[src/rtl/rtc_access_ctrl_if.sv]
// rtl/rtc_access_ctrl_if.sv - wishbone master port bundle for the RTC access sequencer
interface rtc_access_ctrl_if;
  logic        wbm_cyc_o;
  logic        wbm_stb_o;
  logic        wbm_we_o;
  logic [15:0] wbm_adr_o;
  logic [15:0] wbm_dat_o;
  logic [15:0] wbm_dat_i;
  logic        wbm_ack_i;

  modport master (
    output wbm_cyc_o, wbm_stb_o, wbm_we_o, wbm_adr_o, wbm_dat_o,
    input  wbm_dat_i, wbm_ack_i
  );

  modport slave (
    input  wbm_cyc_o, wbm_stb_o, wbm_we_o, wbm_adr_o, wbm_dat_o,
    output wbm_dat_i, wbm_ack_i
  );
endinterface

[src/rtl/rtc_access_ctrl.sv]
// rtl/rtc_access_ctrl.sv - sequences ordered RTC set writes and coherent RTC get reads
module rtc_access_ctrl #(
  parameter logic [15:0] ADR_SEC_2  = 16'd6,
  parameter logic [15:0] ADR_SEC_1  = 16'd7,
  parameter logic [15:0] ADR_SEC_0  = 16'd8,
  parameter logic [15:0] ADR_TICKER = 16'd9,
  parameter int          TIMEOUT    = 255,
  parameter int          MAX_RETRY  = 3
) (
  input  logic                     wb_clk_i,
  input  logic                     wb_rst_i,
  rtc_access_ctrl_if.master        wbm,
  input  logic                     set_req,
  input  logic [47:0]              set_time,
  input  logic                     get_req,
  output logic                     busy,
  output logic                     done,
  output logic                     err,
  output logic [47:0]              time_o,
  output logic [14:0]              ticker_o
);

  typedef enum logic [3:0] {IDLE, W2, W1, W0, RA, R2, R1, RB, RT, FIN} state_t;

  localparam logic [7:0] TMO_LAST  = 8'(TIMEOUT - 1);
  localparam logic [3:0] RETRY_MAX = 4'(MAX_RETRY);

  state_t      state_q, state_d;
  logic        stb_q, stb_d, we_q, we_d;
  logic [15:0] adr_q, adr_d, dat_q, dat_d;
  logic [7:0]  tmo_q, tmo_d;
  logic [3:0]  retry_q, retry_d;
  logic        pend_q, pend_d, busy_q, busy_d, done_q, done_d, err_q, err_d;
  logic [47:0] set_q, set_d, time_q, time_d;
  logic [15:0] a_q, a_d, s2_q, s2_d, s1_q, s1_d, b_q, b_d;
  logic [14:0] tick_q, tick_d;
  logic        start;

  always_ff @(posedge wb_clk_i or posedge wb_rst_i) begin
    if (wb_rst_i) begin
      state_q <= IDLE;
      stb_q   <= 1'b0;
      we_q    <= 1'b0;
      adr_q   <= '0;
      dat_q   <= '0;
      tmo_q   <= '0;
      retry_q <= '0;
      pend_q  <= 1'b0;
      busy_q  <= 1'b0;
      done_q  <= 1'b0;
      err_q   <= 1'b0;
      set_q   <= '0;
      time_q  <= '0;
      tick_q  <= '0;
      a_q     <= '0;
      s2_q    <= '0;
      s1_q    <= '0;
      b_q     <= '0;
    end else begin
      state_q <= state_d;
      stb_q   <= stb_d;
      we_q    <= we_d;
      adr_q   <= adr_d;
      dat_q   <= dat_d;
      tmo_q   <= tmo_d;
      retry_q <= retry_d;
      pend_q  <= pend_d;
      busy_q  <= busy_d;
      done_q  <= done_d;
      err_q   <= err_d;
      set_q   <= set_d;
      time_q  <= time_d;
      tick_q  <= tick_d;
      a_q     <= a_d;
      s2_q    <= s2_d;
      s1_q    <= s1_d;
      b_q     <= b_d;
    end
  end

  always_comb begin
    state_d = state_q;
    stb_d   = stb_q;
    we_d    = we_q;
    adr_d   = adr_q;
    dat_d   = dat_q;
    tmo_d   = tmo_q;
    retry_d = retry_q;
    pend_d  = pend_q;
    set_d   = set_q;
    time_d  = time_q;
    tick_d  = tick_q;
    a_d     = a_q;
    s2_d    = s2_q;
    s1_d    = s1_q;
    b_d     = b_q;
    err_d   = 1'b0;
    start   = 1'b0;

    case (state_q)
      IDLE: begin
        if (set_req) begin
          set_d   = set_time;
          pend_d  = get_req;
          state_d = W2;
          start   = 1'b1;
        end else if (get_req || pend_q) begin
          pend_d  = 1'b0;
          state_d = RA;
          start   = 1'b1;
        end
      end
      FIN: begin
        retry_d = '0;
        if (pend_q) begin
          pend_d  = 1'b0;
          state_d = RA;
          start   = 1'b1;
        end else begin
          state_d = IDLE;
        end
      end
      default: begin
        if ((state_q == W2 || state_q == W1 || state_q == W0) && get_req)
          pend_d = 1'b1;
        // stb low inside an access state is the idle gap after the previous ack
        if (!stb_q) begin
          start = 1'b1;
        end else if (wbm.wbm_ack_i) begin
          stb_d = 1'b0;
          case (state_q)
            W2: state_d = W1;
            W1: state_d = W0;
            W0: state_d = FIN;
            RA: begin a_d = wbm.wbm_dat_i; state_d = R2; end
            R2: begin s2_d = wbm.wbm_dat_i; state_d = R1; end
            R1: begin s1_d = wbm.wbm_dat_i; state_d = RB; end
            RB: begin
              if (wbm.wbm_dat_i == a_q) begin
                b_d     = wbm.wbm_dat_i;
                state_d = RT;
              end else if (retry_q >= RETRY_MAX) begin
                err_d   = 1'b1;
                state_d = FIN;
              end else begin
                retry_d = retry_q + 4'd1;
                state_d = RA;
              end
            end
            RT: begin
              time_d  = {s2_q, s1_q, b_q};
              tick_d  = wbm.wbm_dat_i[14:0];
              state_d = FIN;
            end
            default: state_d = IDLE;
          endcase
        end else if (tmo_q == TMO_LAST) begin
          stb_d   = 1'b0;
          err_d   = 1'b1;
          state_d = FIN;
        end else begin
          tmo_d = tmo_q + 8'd1;
        end
      end
    endcase

    if (start) begin
      stb_d = 1'b1;
      tmo_d = '0;
      we_d  = 1'b0;
      dat_d = '0;
      case (state_d)
        W2:      begin we_d = 1'b1; adr_d = ADR_SEC_2; dat_d = set_d[47:32]; end
        W1:      begin we_d = 1'b1; adr_d = ADR_SEC_1; dat_d = set_d[31:16]; end
        W0:      begin we_d = 1'b1; adr_d = ADR_SEC_0; dat_d = set_d[15:0];  end
        R2:      adr_d = ADR_SEC_2;
        R1:      adr_d = ADR_SEC_1;
        RT:      adr_d = ADR_TICKER;
        default: adr_d = ADR_SEC_0;
      endcase
    end

    done_d = (state_d == FIN);
    busy_d = (state_d != IDLE) || pend_d;
  end

  assign wbm.wbm_cyc_o = stb_q;
  assign wbm.wbm_stb_o = stb_q;
  assign wbm.wbm_we_o  = we_q;
  assign wbm.wbm_adr_o = adr_q;
  assign wbm.wbm_dat_o = dat_q;
  assign busy          = busy_q;
  assign done          = done_q;
  assign err           = err_q;
  assign time_o        = time_q;
  assign ticker_o      = tick_q;

endmodule

[src/flat_wrapper.sv]
// flat-port wrapper written by rule: the top's interface ports become plain ports
module rtc_access_ctrl_flat 
#(
  parameter logic [15:0] ADR_SEC_2  = 16'd6,
  parameter logic [15:0] ADR_SEC_1  = 16'd7,
  parameter logic [15:0] ADR_SEC_0  = 16'd8,
  parameter logic [15:0] ADR_TICKER = 16'd9,
  parameter int          TIMEOUT    = 255,
  parameter int          MAX_RETRY  = 3
)
  (wb_clk_i, wb_rst_i, set_req, set_time, get_req, busy, done, err, time_o, ticker_o, wbm_wbm_cyc_o, wbm_wbm_stb_o, wbm_wbm_we_o, wbm_wbm_adr_o, wbm_wbm_dat_o, wbm_wbm_dat_i, wbm_wbm_ack_i);
  rtc_access_ctrl_if wbm_i ();
  input  logic wb_clk_i;
  input  logic wb_rst_i;
  input  logic set_req;
  input  logic [47:0] set_time;
  input  logic get_req;
  output logic busy;
  output logic done;
  output logic err;
  output logic [47:0] time_o;
  output logic [14:0] ticker_o;
  output wire logic [$bits(wbm_i.wbm_cyc_o)-1:0] wbm_wbm_cyc_o;
  output wire logic [$bits(wbm_i.wbm_stb_o)-1:0] wbm_wbm_stb_o;
  output wire logic [$bits(wbm_i.wbm_we_o)-1:0] wbm_wbm_we_o;
  output wire logic [$bits(wbm_i.wbm_adr_o)-1:0] wbm_wbm_adr_o;
  output wire logic [$bits(wbm_i.wbm_dat_o)-1:0] wbm_wbm_dat_o;
  input wire logic [$bits(wbm_i.wbm_dat_i)-1:0] wbm_wbm_dat_i;
  input wire logic [$bits(wbm_i.wbm_ack_i)-1:0] wbm_wbm_ack_i;
  assign wbm_wbm_cyc_o = wbm_i.wbm_cyc_o;
  assign wbm_wbm_stb_o = wbm_i.wbm_stb_o;
  assign wbm_wbm_we_o = wbm_i.wbm_we_o;
  assign wbm_wbm_adr_o = wbm_i.wbm_adr_o;
  assign wbm_wbm_dat_o = wbm_i.wbm_dat_o;
  assign wbm_i.wbm_dat_i = wbm_wbm_dat_i;
  assign wbm_i.wbm_ack_i = wbm_wbm_ack_i;
  rtc_access_ctrl #(.ADR_SEC_2(ADR_SEC_2), .ADR_SEC_1(ADR_SEC_1), .ADR_SEC_0(ADR_SEC_0), .ADR_TICKER(ADR_TICKER), .TIMEOUT(TIMEOUT), .MAX_RETRY(MAX_RETRY)) u_core (.wb_clk_i(wb_clk_i), .wb_rst_i(wb_rst_i), .wbm(wbm_i), .set_req(set_req), .set_time(set_time), .get_req(get_req), .busy(busy), .done(done), .err(err), .time_o(time_o), .ticker_o(ticker_o));
endmodule
[config.mk]
export PLATFORM = asap7
export DESIGN_NAME = rtc_access_ctrl_flat
export DESIGN_NICKNAME = d
export VERILOG_FILES = /design/src/rtl/rtc_access_ctrl_if.sv /design/src/rtl/rtc_access_ctrl.sv /design/src/flat_wrapper.sv
export SDC_FILE = /design/constraint.sdc
export NUM_CORES = 1
export LEC_CHECK = 0
export BUFFER_PORTS_ARGS = -buffer_cell BUFx2_ASAP7_75t_R
export CAP_MARGIN = 10
export CORE_MARGIN = 3
export CORE_UTILIZATION = 40
export CORNER = WC
export DETAILED_ROUTE_END_ITERATION = 10
export GPL_ROUTABILITY_DRIVEN = 0
export GPL_TIMING_DRIVEN = 0
export PLACE_DENSITY = 0.62
export SLEW_MARGIN = 10
export SYNTH_ARGS = -nofsm -noshare
export SYNTH_HDL_FRONTEND = slang
export SYNTH_SLANG_ARGS = --single-unit
[constraint.sdc]
# times in ps, capacitances in fF
create_clock -name wb_clk_i -period 3570 [get_ports wb_clk_i]
set_input_delay 714 -clock wb_clk_i [delete_from_list [all_inputs] [get_ports wb_clk_i]]
set_output_delay 714 -clock wb_clk_i [all_outputs]
set_load 1 [all_outputs]
==> results of run 1 <==
==> worst max-delay path by stage <==
stage	startpoint	end	depth (start not counted)
after global routing	wbm_wbm_dat_i[0]	u_core.wbm.wbm_dat_o[0]$_DFFE_PP0P_	10
final	wbm_wbm_dat_i[11]	u_core.wbm.wbm_dat_o[0]$_DFFE_PP0P_	10
after CTS	wbm_wbm_dat_i[0]	u_core.wbm.wbm_dat_o[0]$_DFFE_PP0P_	10
after floorplan	wb_rst_i	u_core.a_q[0]$_DFFE_PP0P_	1
after detailed placement	wbm_wbm_dat_i[0]	u_core.wbm.wbm_dat_o[0]$_DFFE_PP0P_	10
after global placement	wb_rst_i	u_core.set_q[22]$_DFF_PP0_	2
==> routing by layer <==
| metal | wire (um) | GRT usage [%] | up-vias | part of all wire (%) |
|---|---|---|---|---|
| M1 | - | - | 3599 | - |
| M2 | 1240 | 13.6 | 5558 | 36 |
| M3 | 1650 | 13.2 | 523 | 47 |
| M4 | 450 | 3.68 | 123 | 13 |
| M5 | 158 | 1.67 | 0 | 4.5 |
| M6 | 0 | 0 | 0 | 0 |
| M7 | 0 | 0 | - | 0 |
==> synth_stat cells (2+ instances only) <==
| library cell | number | share of area (%) |
|---|---|---|
| DFFASRHQNx1_ASAP7_75t_R | 216 | 56 |
| INVx1_ASAP7_75t_R | 97 | 2.9 |
| OA21x2_ASAP7_75t_R | 88 | 6.2 |
| NAND2x1_ASAP7_75t_R | 84 | 5.1 |
| AO21x1_ASAP7_75t_R | 71 | 4.3 |
| BUFx2_ASAP7_75t_R | 62 | 3.1 |
| AND3x1_ASAP7_75t_R | 58 | 3.5 |
| AOI21x1_ASAP7_75t_R | 53 | 4.3 |
| NOR2x1_ASAP7_75t_R | 53 | 3.2 |
| XNOR2x2_ASAP7_75t_R | 14 | 1.5 |
| AND2x2_ASAP7_75t_R | 12 | 0.72 |
| AO221x1_ASAP7_75t_R | 9 | 0.90 |
| OAI21x1_ASAP7_75t_R | 8 | 0.64 |
| OR3x1_ASAP7_75t_R | 8 | 0.48 |
| AO22x2_ASAP7_75t_R | 6 | 0.60 |
| AO222x2_ASAP7_75t_R | 5 | 0.60 |
| OA22x2_ASAP7_75t_R | 5 | 0.50 |
| OR2x2_ASAP7_75t_R | 5 | 0.30 |
| OR5x1_ASAP7_75t_R | 5 | 0.40 |
| AND4x1_ASAP7_75t_R | 4 | 0.28 |
| BUFx5_ASAP7_75t_R | 4 | 0.32 |
| OA211x2_ASAP7_75t_R | 4 | 0.32 |
| OR4x1_ASAP7_75t_R | 4 | 0.28 |
| XNOR2x1_ASAP7_75t_R | 4 | 0.48 |
| XOR2x2_ASAP7_75t_R | 4 | 0.44 |
| AND4x2_ASAP7_75t_R | 3 | 0.24 |
| AO221x2_ASAP7_75t_R | 3 | 0.33 |
| BUFx4f_ASAP7_75t_R | 2 | 0.16 |
| BUFx6f_ASAP7_75t_R | 2 | 0.20 |
| NAND3x1_ASAP7_75t_R | 2 | 0.22 |
==> flip-flops by register name (all words and copies together) (netlist names) <==
register / cells
u_core.wbm.wbm_we_o: 1
u_core.pend_q: 1
u_core.retry_q: 4
u_core.s1_q: 16
u_core.s2_q: 16
u_core.busy: 1
u_core.wbm.wbm_dat_o: 16
u_core.b_q: 16
u_core.time_o: 48
u_core.ticker_o: 15
u_core.err: 1
u_core.state_q: 4
u_core.tmo_q: 8
u_core.wbm.wbm_cyc_o: 1
u_core.wbm.wbm_adr_o: 3
u_core.done: 1
u_core.a_q: 16
u_core.set_q: 48
==> through the flow <==
step                      hold WS, ps  cell area (um^2)  instances  setup slack, ps
after floorplan                  79.4               155       1135             1811
after global placement           83.8               171       1430             1468
after detailed placement         84.6               173       1436             2291
after CTS                        84.6               179       1484             2438
after global routing             86.7               179       1484             2431
final                            83.3               179       1484             2434
==> worst reg2reg max path: cells and delay by family (launching register included) <==
| kind | cells | stage delay [ps] |
|---|---|---|
| buf+inv | 2 | 64 |
| compound gates | 4 | 146 |
| flops | 1 | 113 |
| simple gates | 4 | 302 |
==> cells in the final DEF, fill, tap and decap left out, types with 28 or more instances in the layout <==
cell and n:
AND3x1_ASAP7_75t_R 58, AO21x1_ASAP7_75t_R 71, AOI21x1_ASAP7_75t_R 53, BUFx2_ASAP7_75t_R 235, BUFx8_ASAP7_75t_R 28, DFFASRHQNx1_ASAP7_75t_R 216
INVx1_ASAP7_75t_R 96, NAND2x1_ASAP7_75t_R 84, NOR2x1_ASAP7_75t_R 53, OA21x2_ASAP7_75t_R 88, TIEHIx1_ASAP7_75t_R 216
==> kinds of logic after synthesis <==
kind of cell,Yosys count
DFF,216
buffers and inverters,171
and+or+nand+nor,241
other,2
xor gates and xnor gates,22
AOI/OAI and AO/OA,257
==> cell type report <==
class	instances	area (um^2)	area share [%]
tie	228	9.97	5.56
buffer	71	5.61	3.13
tap	138	4.02	2.24
clock buffer	47	6.37	3.55
inverter	100	4.53	2.53
clock inverter	1	0.117	0.0651
sequential	216	81.9	45.7
timing repair buffer	163	13.4	7.46
multi-input combinational	520	53.4	29.8
==> power groups by stage <==
| stage | Clock [uW] | Sequential (uW) | Combinational [uW] |
|---|---|---|---|
| CTS | 45.4 | 98.1 | 103 |
| finish | 44.8 | 98.0 | 101 |
| floorplan | 0 | 98.6 | 81.0 |
| global route | 47.7 | 99.2 | 108 |
| detailed placement | 0 | 99.2 | 102 |
| global placement | 0 | 100 | 101 |
==> impl_summary.log, run 1 <==
INFO  metric synth_compound_gate_area_share = 19.3%
INFO  metric pwr_density_cell = 1360 nW/um^2
INFO  metric hold_depth = 1
INFO  metric synth_cells = 909
INFO  metric synth_flop_cell = DFFASRHQNx1_ASAP7_75t_R
INFO  metric port_buffers = 157
INFO  metric ff2ff_path_depth = 10
INFO  metric status = completed
INFO  metric grt_pass1_wl = 5250 um
INFO  metric power_frac_comb = 41.5%
INFO  metric share_clk_of_total_power = 18.3%
INFO  metric slew_headroom = 59.1%
INFO  metric xor_and_xnor_area_share_after_synthesis = 2.47%
INFO  metric critPathRequiredTime = 3678 ps
INFO  metric drv_cap = 0
INFO  metric criticalPathCategory = primary input to flop
INFO  metric final.setup_skew = 13.7 ps
INFO  metric numClockSinks = 216
INFO  metric final_max_slew_viol_count = 0
INFO  metric postCtsSetupRepairBufs = 0
INFO  metric grt_setup_unrepaired = no
INFO  metric mean_cell_area_of_the_mapped_netlist = 0.160 um^2
INFO  metric hold_path_class = flop to flop
INFO  metric worst_hold_path.endpoint = u_core.time_o[27]$_DFFE_PP0P_
INFO  metric critical_path.startpoint_type = primary input
INFO  metric total_power = 244 uW
INFO  metric pin_count_of_the_biggest_net_entering_global_routing = 36
INFO  metric cell_internal_pwr = 163 uW
INFO  metric hold_viol_final = 0
INFO  metric synthAdderAreaFrac = 0%
INFO  metric critical_path_buf_inv_count = 2
INFO  metric cts_repair_resize_count = 0
INFO  metric seq_power_share = 40.1%
INFO  metric num-nets-final = 1396
INFO  metric global_route.overflow_total = 0
INFO  metric dieArea = 628 um^2
INFO  metric crit_fanout = 10
INFO  metric worstHoldStart = u_core.time_o[27]$_DFFE_PP0P_
INFO  metric leakage_power_total = 1.70 uW
INFO  metric dp_hpwl = 2690 um
INFO  metric layout-area-overhead-vs-synth = 23.2%
INFO  metric arrival = 1245 ps
INFO  metric ys_ff_latch = 216
INFO  metric initial_utilization = 41.1%
INFO  metric power_switching_share = 32.4%
INFO  metric final.setup.tns = 0 ps
INFO  metric core.rowCount = 69
INFO  metric cts.hold.buffers_added = 0
INFO  metric cts_tree = done
INFO  metric detail_route.drc_violations = 0
INFO  metric cts_htree_levels = 1
INFO  metric yosys_warnings = 1
INFO  metric crit_family = simple AND/OR/NAND/NOR gates
INFO  metric critical_path_cell_with_the_highest_stage_delay = OR5x1_ASAP7_75t_R
INFO  metric chipWidth = 25.1 um
INFO  metric clockRootBuffer = BUFx4_ASAP7_75t_R
INFO  metric post-route-period-util = 31.8%
INFO  metric drtAntennaViolNets = 0
INFO  metric routed_wire_length_per_instance = 2.36 um
INFO  metric clk_pin_slew_worst_paths = 22 ps
INFO  metric dr.pass1.iters = 4
INFO  metric mappedNetlistArea = 145 um^2
INFO  metric portion_of_the_post_synthesis_area_used_by_sequential_elements = 56.3%
INFO  metric final_critical_path_required_period = 1136 ps
INFO  metric layout.filler_cells = 1893
INFO  metric grt_pass1_vias = 8900
INFO  metric synth_comb_area_leader = compound AO/OA/AOI/OAI gates
INFO  metric setup_violations = 0
INFO  metric synth.distinct_cells = 44
INFO  metric top_level_ports = 170
INFO  metric routed-via-count = 9803
INFO  metric cts_made_buffers = 27
INFO  metric final_core_utilization = 50.6%
INFO  metric global_route.usage.total = 6.58%
INFO  metric synth_simple_gate_area_share = 14.9%
INFO  metric slowest_delay = 78 ps
INFO  metric num_antenna_cells = 0
INFO  metric drt_wl_total = 3500 um
INFO  metric detailedRoute.firstIterationViolations = 249
INFO  metric tightestPinTransition = 131 ps
INFO  metric r2r_setup_slack = 2914 ps
INFO  metric floorplan.die.height = 25.1 um
INFO  metric worst_r2r_startpoint = u_core.tmo_q[3]$_DFFE_PP0P_
INFO  metric worst_skew_pair_later_pin_latency = 148 ps
INFO  metric postSynth.asyncResetShare = 100%
INFO  metric maxClockFrequency = 880 MHz
INFO  metric worst_r2r_endpoint = u_core.wbm.wbm_dat_o[12]$_DFFE_PP0P_
INFO  metric timing.critical_path.to_type = flop
INFO  metric power.ir.vdd_worst = 0.383 mV
INFO  metric critical_path_cell_by_cell = BUFx2 -> XNOR2x2 -> OR4x1 -> OR5x1 -> NOR2x2 -> OA21x2 -> AND4x2 -> BUFx4f -> AND2x2 -> AO22x2
INFO  metric cts_max_path_buffers = 3
INFO  metric vias_per_cell = 6.61
INFO  metric switching_power = 79.2 uW
INFO  metric share_of_layout_cells_above_drive_strength_1 = 32.8%
INFO  metric core-area = 354 um^2
Power figures use the tool's default switching activity.
==> inputs of run 2 (changes only) <==
==> constraint.sdc (replaced) <==
# times in ps, capacitances in fF
create_clock -name wb_clk_i -period 1119 [get_ports wb_clk_i]
set_input_delay 223.8 -clock wb_clk_i [delete_from_list [all_inputs] [get_ports wb_clk_i]]
set_output_delay 223.8 -clock wb_clk_i [all_outputs]
set_load 1 [all_outputs]
==> run 2 against run 1 <==
  * Combinational power increased to 3.2 times the previous value
  * Sequential cell count unchanged
  * Register-to-register slack got worse by 2400 ps
  * Clock power increased to 3.5 times the previous value
  * Non-clock buffer count decreased by 2
  * Cell count decreased by 0.34%
  * Design area increased by 0.18%
  * Global-route usage increased by 0.085 points
  * Wire length increased by 0.37%
  * Clock-buffer cell count decreased by 4
  * Worst hold slack got worse by 0.14 ps
  * Critical path depth unchanged
  * Largest power group unchanged
==> impl_summary.log, run 2 (same netlist as run 1, synthesis figures left out) <==
INFO  metric hold_path_class = flop to flop
INFO  metric core-area = 354 um^2 (unchanged)
INFO  metric critPathRequiredTime = 1234 ps (-2444 ps)
INFO  metric routed_wire_length_per_instance = 2.38 um (+0.71%)
INFO  metric cts_repair_resize_count = 0 (unchanged)
INFO  metric detail_route.drc_violations = 0 (unchanged)
INFO  metric tightestPinTransition = 137 ps (+6.52 ps)
INFO  metric initial_utilization = 41.1% (unchanged)
INFO  metric dieArea = 628 um^2 (unchanged)
INFO  metric dr.pass1.iters = 4 (unchanged)
INFO  metric setup_violations = 0 (unchanged)
INFO  metric drv_cap = 0 (unchanged)
INFO  metric hold_viol_final = 0 (unchanged)
INFO  metric pwr_density_cell = 4390 nW/um^2 (+220%)
INFO  metric final_max_slew_viol_count = 0 (unchanged)
INFO  metric total_power = 788 uW (+220%)
INFO  metric worst_skew_pair_later_pin_latency = 150 ps (+2 ps)
INFO  metric grt_pass1_wl = 5310 um (+1.1%)
INFO  metric pin_count_of_the_biggest_net_entering_global_routing = 52 (+44%)
INFO  metric cts.hold.buffers_added = 0 (unchanged)
INFO  metric clockRootBuffer = BUFx4_ASAP7_75t_R
INFO  metric grt_setup_unrepaired = no
INFO  metric drt_wl_total = 3520 um (+0.37%)
INFO  metric slew_headroom = 57.0% (-2.0 points)
INFO  metric drtAntennaViolNets = 0 (unchanged)
INFO  metric global_route.usage.total = 6.67% (+0.085 points)
INFO  metric postCtsSetupRepairBufs = 0 (unchanged)
INFO  metric vias_per_cell = 6.59 (-0.29%)
INFO  metric status = completed
INFO  metric timing.critical_path.to_type = flop
INFO  metric hold_depth = 1 (unchanged)
INFO  metric detailedRoute.firstIterationViolations = 259 (+4.0%)
INFO  metric worst_hold_path.endpoint = u_core.time_o[29]$_DFFE_PP0P_
INFO  metric worst_r2r_startpoint = u_core.tmo_q[3]$_DFFE_PP0P_
INFO  metric leakage_power_total = 1.71 uW (+0.69%)
INFO  metric criticalPathCategory = flop to flop
INFO  metric final.setup_skew = 15.1 ps (+1.40 ps)
INFO  metric commonest_non_fill_non_tap_cells_in_the_layout = BUFx2_ASAP7_75t_R (224), DFFASRHQNx1_ASAP7_75t_R (216), TIEHIx1_ASAP7_75t_R (216), INVx1_ASAP7_75t_R (96), OA21x2_ASAP7_75t_R (88)
INFO  metric floorplan.die.height = 25.1 um (unchanged)
INFO  metric global_route.overflow_total = 0 (unchanged)
INFO  metric port_buffers = 157 (unchanged)
INFO  metric numClockSinks = 216 (unchanged)
INFO  metric pre_cts_ws = 328 ps (-1962 ps)
INFO  metric grt_pass1_vias = 8989 (+1.0%)
INFO  metric post-route-period-util = 58.2%
INFO  metric cts_tree = done
INFO  metric layout-area-overhead-vs-synth = 23.5%
INFO  metric crit_fanout = 10 (unchanged)
INFO  metric crit_family = simple AND/OR/NAND/NOR gates
INFO  metric worst_r2r_endpoint = u_core.wbm.wbm_dat_o[13]$_DFFE_PP0P_
INFO  metric critical_path_cell_with_the_highest_stage_delay = DFFASRHQNx1_ASAP7_75t_R
INFO  metric share_of_layout_cells_above_drive_strength_1 = 32.5% (-0.25 points)
INFO  metric maxClockFrequency = 1530 MHz
INFO  metric critical_path_buf_inv_count = 2 (unchanged)
INFO  metric cts_max_path_buffers = 3 (unchanged)
INFO  metric worst_setup_margin = 467 ps (-1966 ps)
INFO  metric arrival = 767 ps (-478 ps)
INFO  metric slowest_delay = 113 ps (+35 ps)
INFO  metric num-nets-final = 1394 (-0.14%)
INFO  metric layout.cells.most_common = BUFx2_ASAP7_75t_R
INFO  metric worstHoldStart = u_core.time_o[29]$_DFFE_PP0P_
INFO  metric num_antenna_cells = 0 (unchanged)
INFO  metric final.setup.tns = 0 ps (unchanged)
INFO  metric critical_path.startpoint_type = flop
INFO  metric top_level_ports = 170 (unchanged)
INFO  metric ff2ff_path_depth = 10 (unchanged)
INFO  metric critical_path_cell_by_cell = OR4x1 -> OR5x2 -> NAND3x1 -> AOI21x1 -> OA21x2 -> INVx5 -> AND4x2 -> BUFx6f -> AO221x1 -> AO22x2
INFO  metric dp_hpwl = 2680 um (-0.35%)
INFO  metric routed-via-count = 9742 (-0.62%)
INFO  metric r2r_setup_slack = 467 ps (-2447 ps)
INFO  metric final_critical_path_required_period = 652 ps
INFO  metric core.rowCount = 69 (unchanged)
INFO  metric cts_htree_levels = 1 (unchanged)
INFO  metric clk_pin_slew_worst_paths = 23 ps (about the same)
INFO  metric chipWidth = 25.1 um (unchanged)
INFO  metric cts_made_buffers = 27 (unchanged)
INFO  metric power.ir.vdd_worst = 1.19 mV (+210%)
-- run 2: cell types whose count changed in the layout (fill, tap and decap cells not counted) --
cell,delta
BUFx10_ASAP7_75t_R,+3
INVx3_ASAP7_75t_R,+1
INVx6_ASAP7_75t_R,+1
INVx4_ASAP7_75t_R,-1
BUFx8_ASAP7_75t_R,+4
BUFx16f_ASAP7_75t_R,-5
BUFx24_ASAP7_75t_R,+3
BUFx2_ASAP7_75t_R,-11
-- run 2: worst max path at each step --
stage / slack, ps / depth (start not counted) / startpoint / end
2_1_floorplan: 387 / 1 / wb_rst_i / u_core.a_q[0]$_DFFE_PP0P_
3_3_place_gp: 180 / 2 / wb_rst_i / u_core.time_o[32]$_DFFE_PP0P_
3_5_place_dp: 328 / 10 / wbm_wbm_dat_i[11] / u_core.wbm.wbm_dat_o[0]$_DFFE_PP0P_
4_1_cts: 466 / 10 / u_core.tmo_q[3]$_DFFE_PP0P_ / u_core.wbm.wbm_dat_o[5]$_DFFE_PP0P_
5_1_grt: 448 / 10 / u_core.tmo_q[3]$_DFFE_PP0P_ / u_core.wbm.wbm_dat_o[13]$_DFFE_PP0P_
6_report: 467 / 10 / u_core.tmo_q[3]$_DFFE_PP0P_ / u_core.wbm.wbm_dat_o[13]$_DFFE_PP0P_
-- run 2: power breakdown --
| group | internal (uW) | leakage (uW) | switching [uW] |
|---|---|---|---|
| logic | 168 | 1.01 | 152 |
| registers | 272 | 0.569 | 39.1 |
| clock network | 92.1 | 0.131 | 63.2 |
-- run 2: cell type report --
class	instances	area (um^2)
Buffer	71	5.61
Clock buffer	43	6.88
Clock inverter	2	0.190
Fill cell	1841	175
Inverter	100	4.56
Multi-Input combinational cell	520	53.4
Sequential cell	216	81.9
Tap cell	138	4.02
Tie cell	228	9.97
Timing Repair Buffer	161	13.1
-- run 2: routing by layer --
| metal | global-route usage (%) | wire length [um] | up-vias |
|---|---|---|---|
| M4 | 3.42 | 456 | 133 |
| M2 | 14.1 | 1220 | 5446 |
| M1 | - | - | 3591 |
| M6 | 0 | 0 | 0 |
| M5 | 1.94 | 184 | 0 |
| M7 | 0 | 0 | - |
| M3 | 13.2 | 1650 | 572 |
-- run 2: metrics by stage --
| stage | utilization [%] | std cells | hold slack, ps | cell area (um^2) |
|---|---|---|---|---|
| after CTS | 50.7 | 1479 | 84.7 | 180 |
| after global placement | 48.2 | 1430 | 84.1 | 171 |
| after global routing | 50.7 | 1479 | 86.0 | 180 |
| after floorplan | - | 1135 | 79.4 | 155 |
| after detailed placement | 48.7 | 1434 | 83.9 | 173 |
| final | 50.7 | 1479 | 83.2 | 180 |
-- run 2: worst register-to-register path, stage by stage, from the launching register on --
cell and delay [ps]:
DFFASRHQNx1_ASAP7_75t_R 113, OR4x1_ASAP7_75t_R 82, OR5x2_ASAP7_75t_R 108, NAND3x1_ASAP7_75t_R 40, AOI21x1_ASAP7_75t_R 21, OA21x2_ASAP7_75t_R 45, INVx5_ASAP7_75t_R 20, AND4x2_ASAP7_75t_R 71
BUFx6f_ASAP7_75t_R 42, AO221x1_ASAP7_75t_R 43, AO22x2_ASAP7_75t_R 34
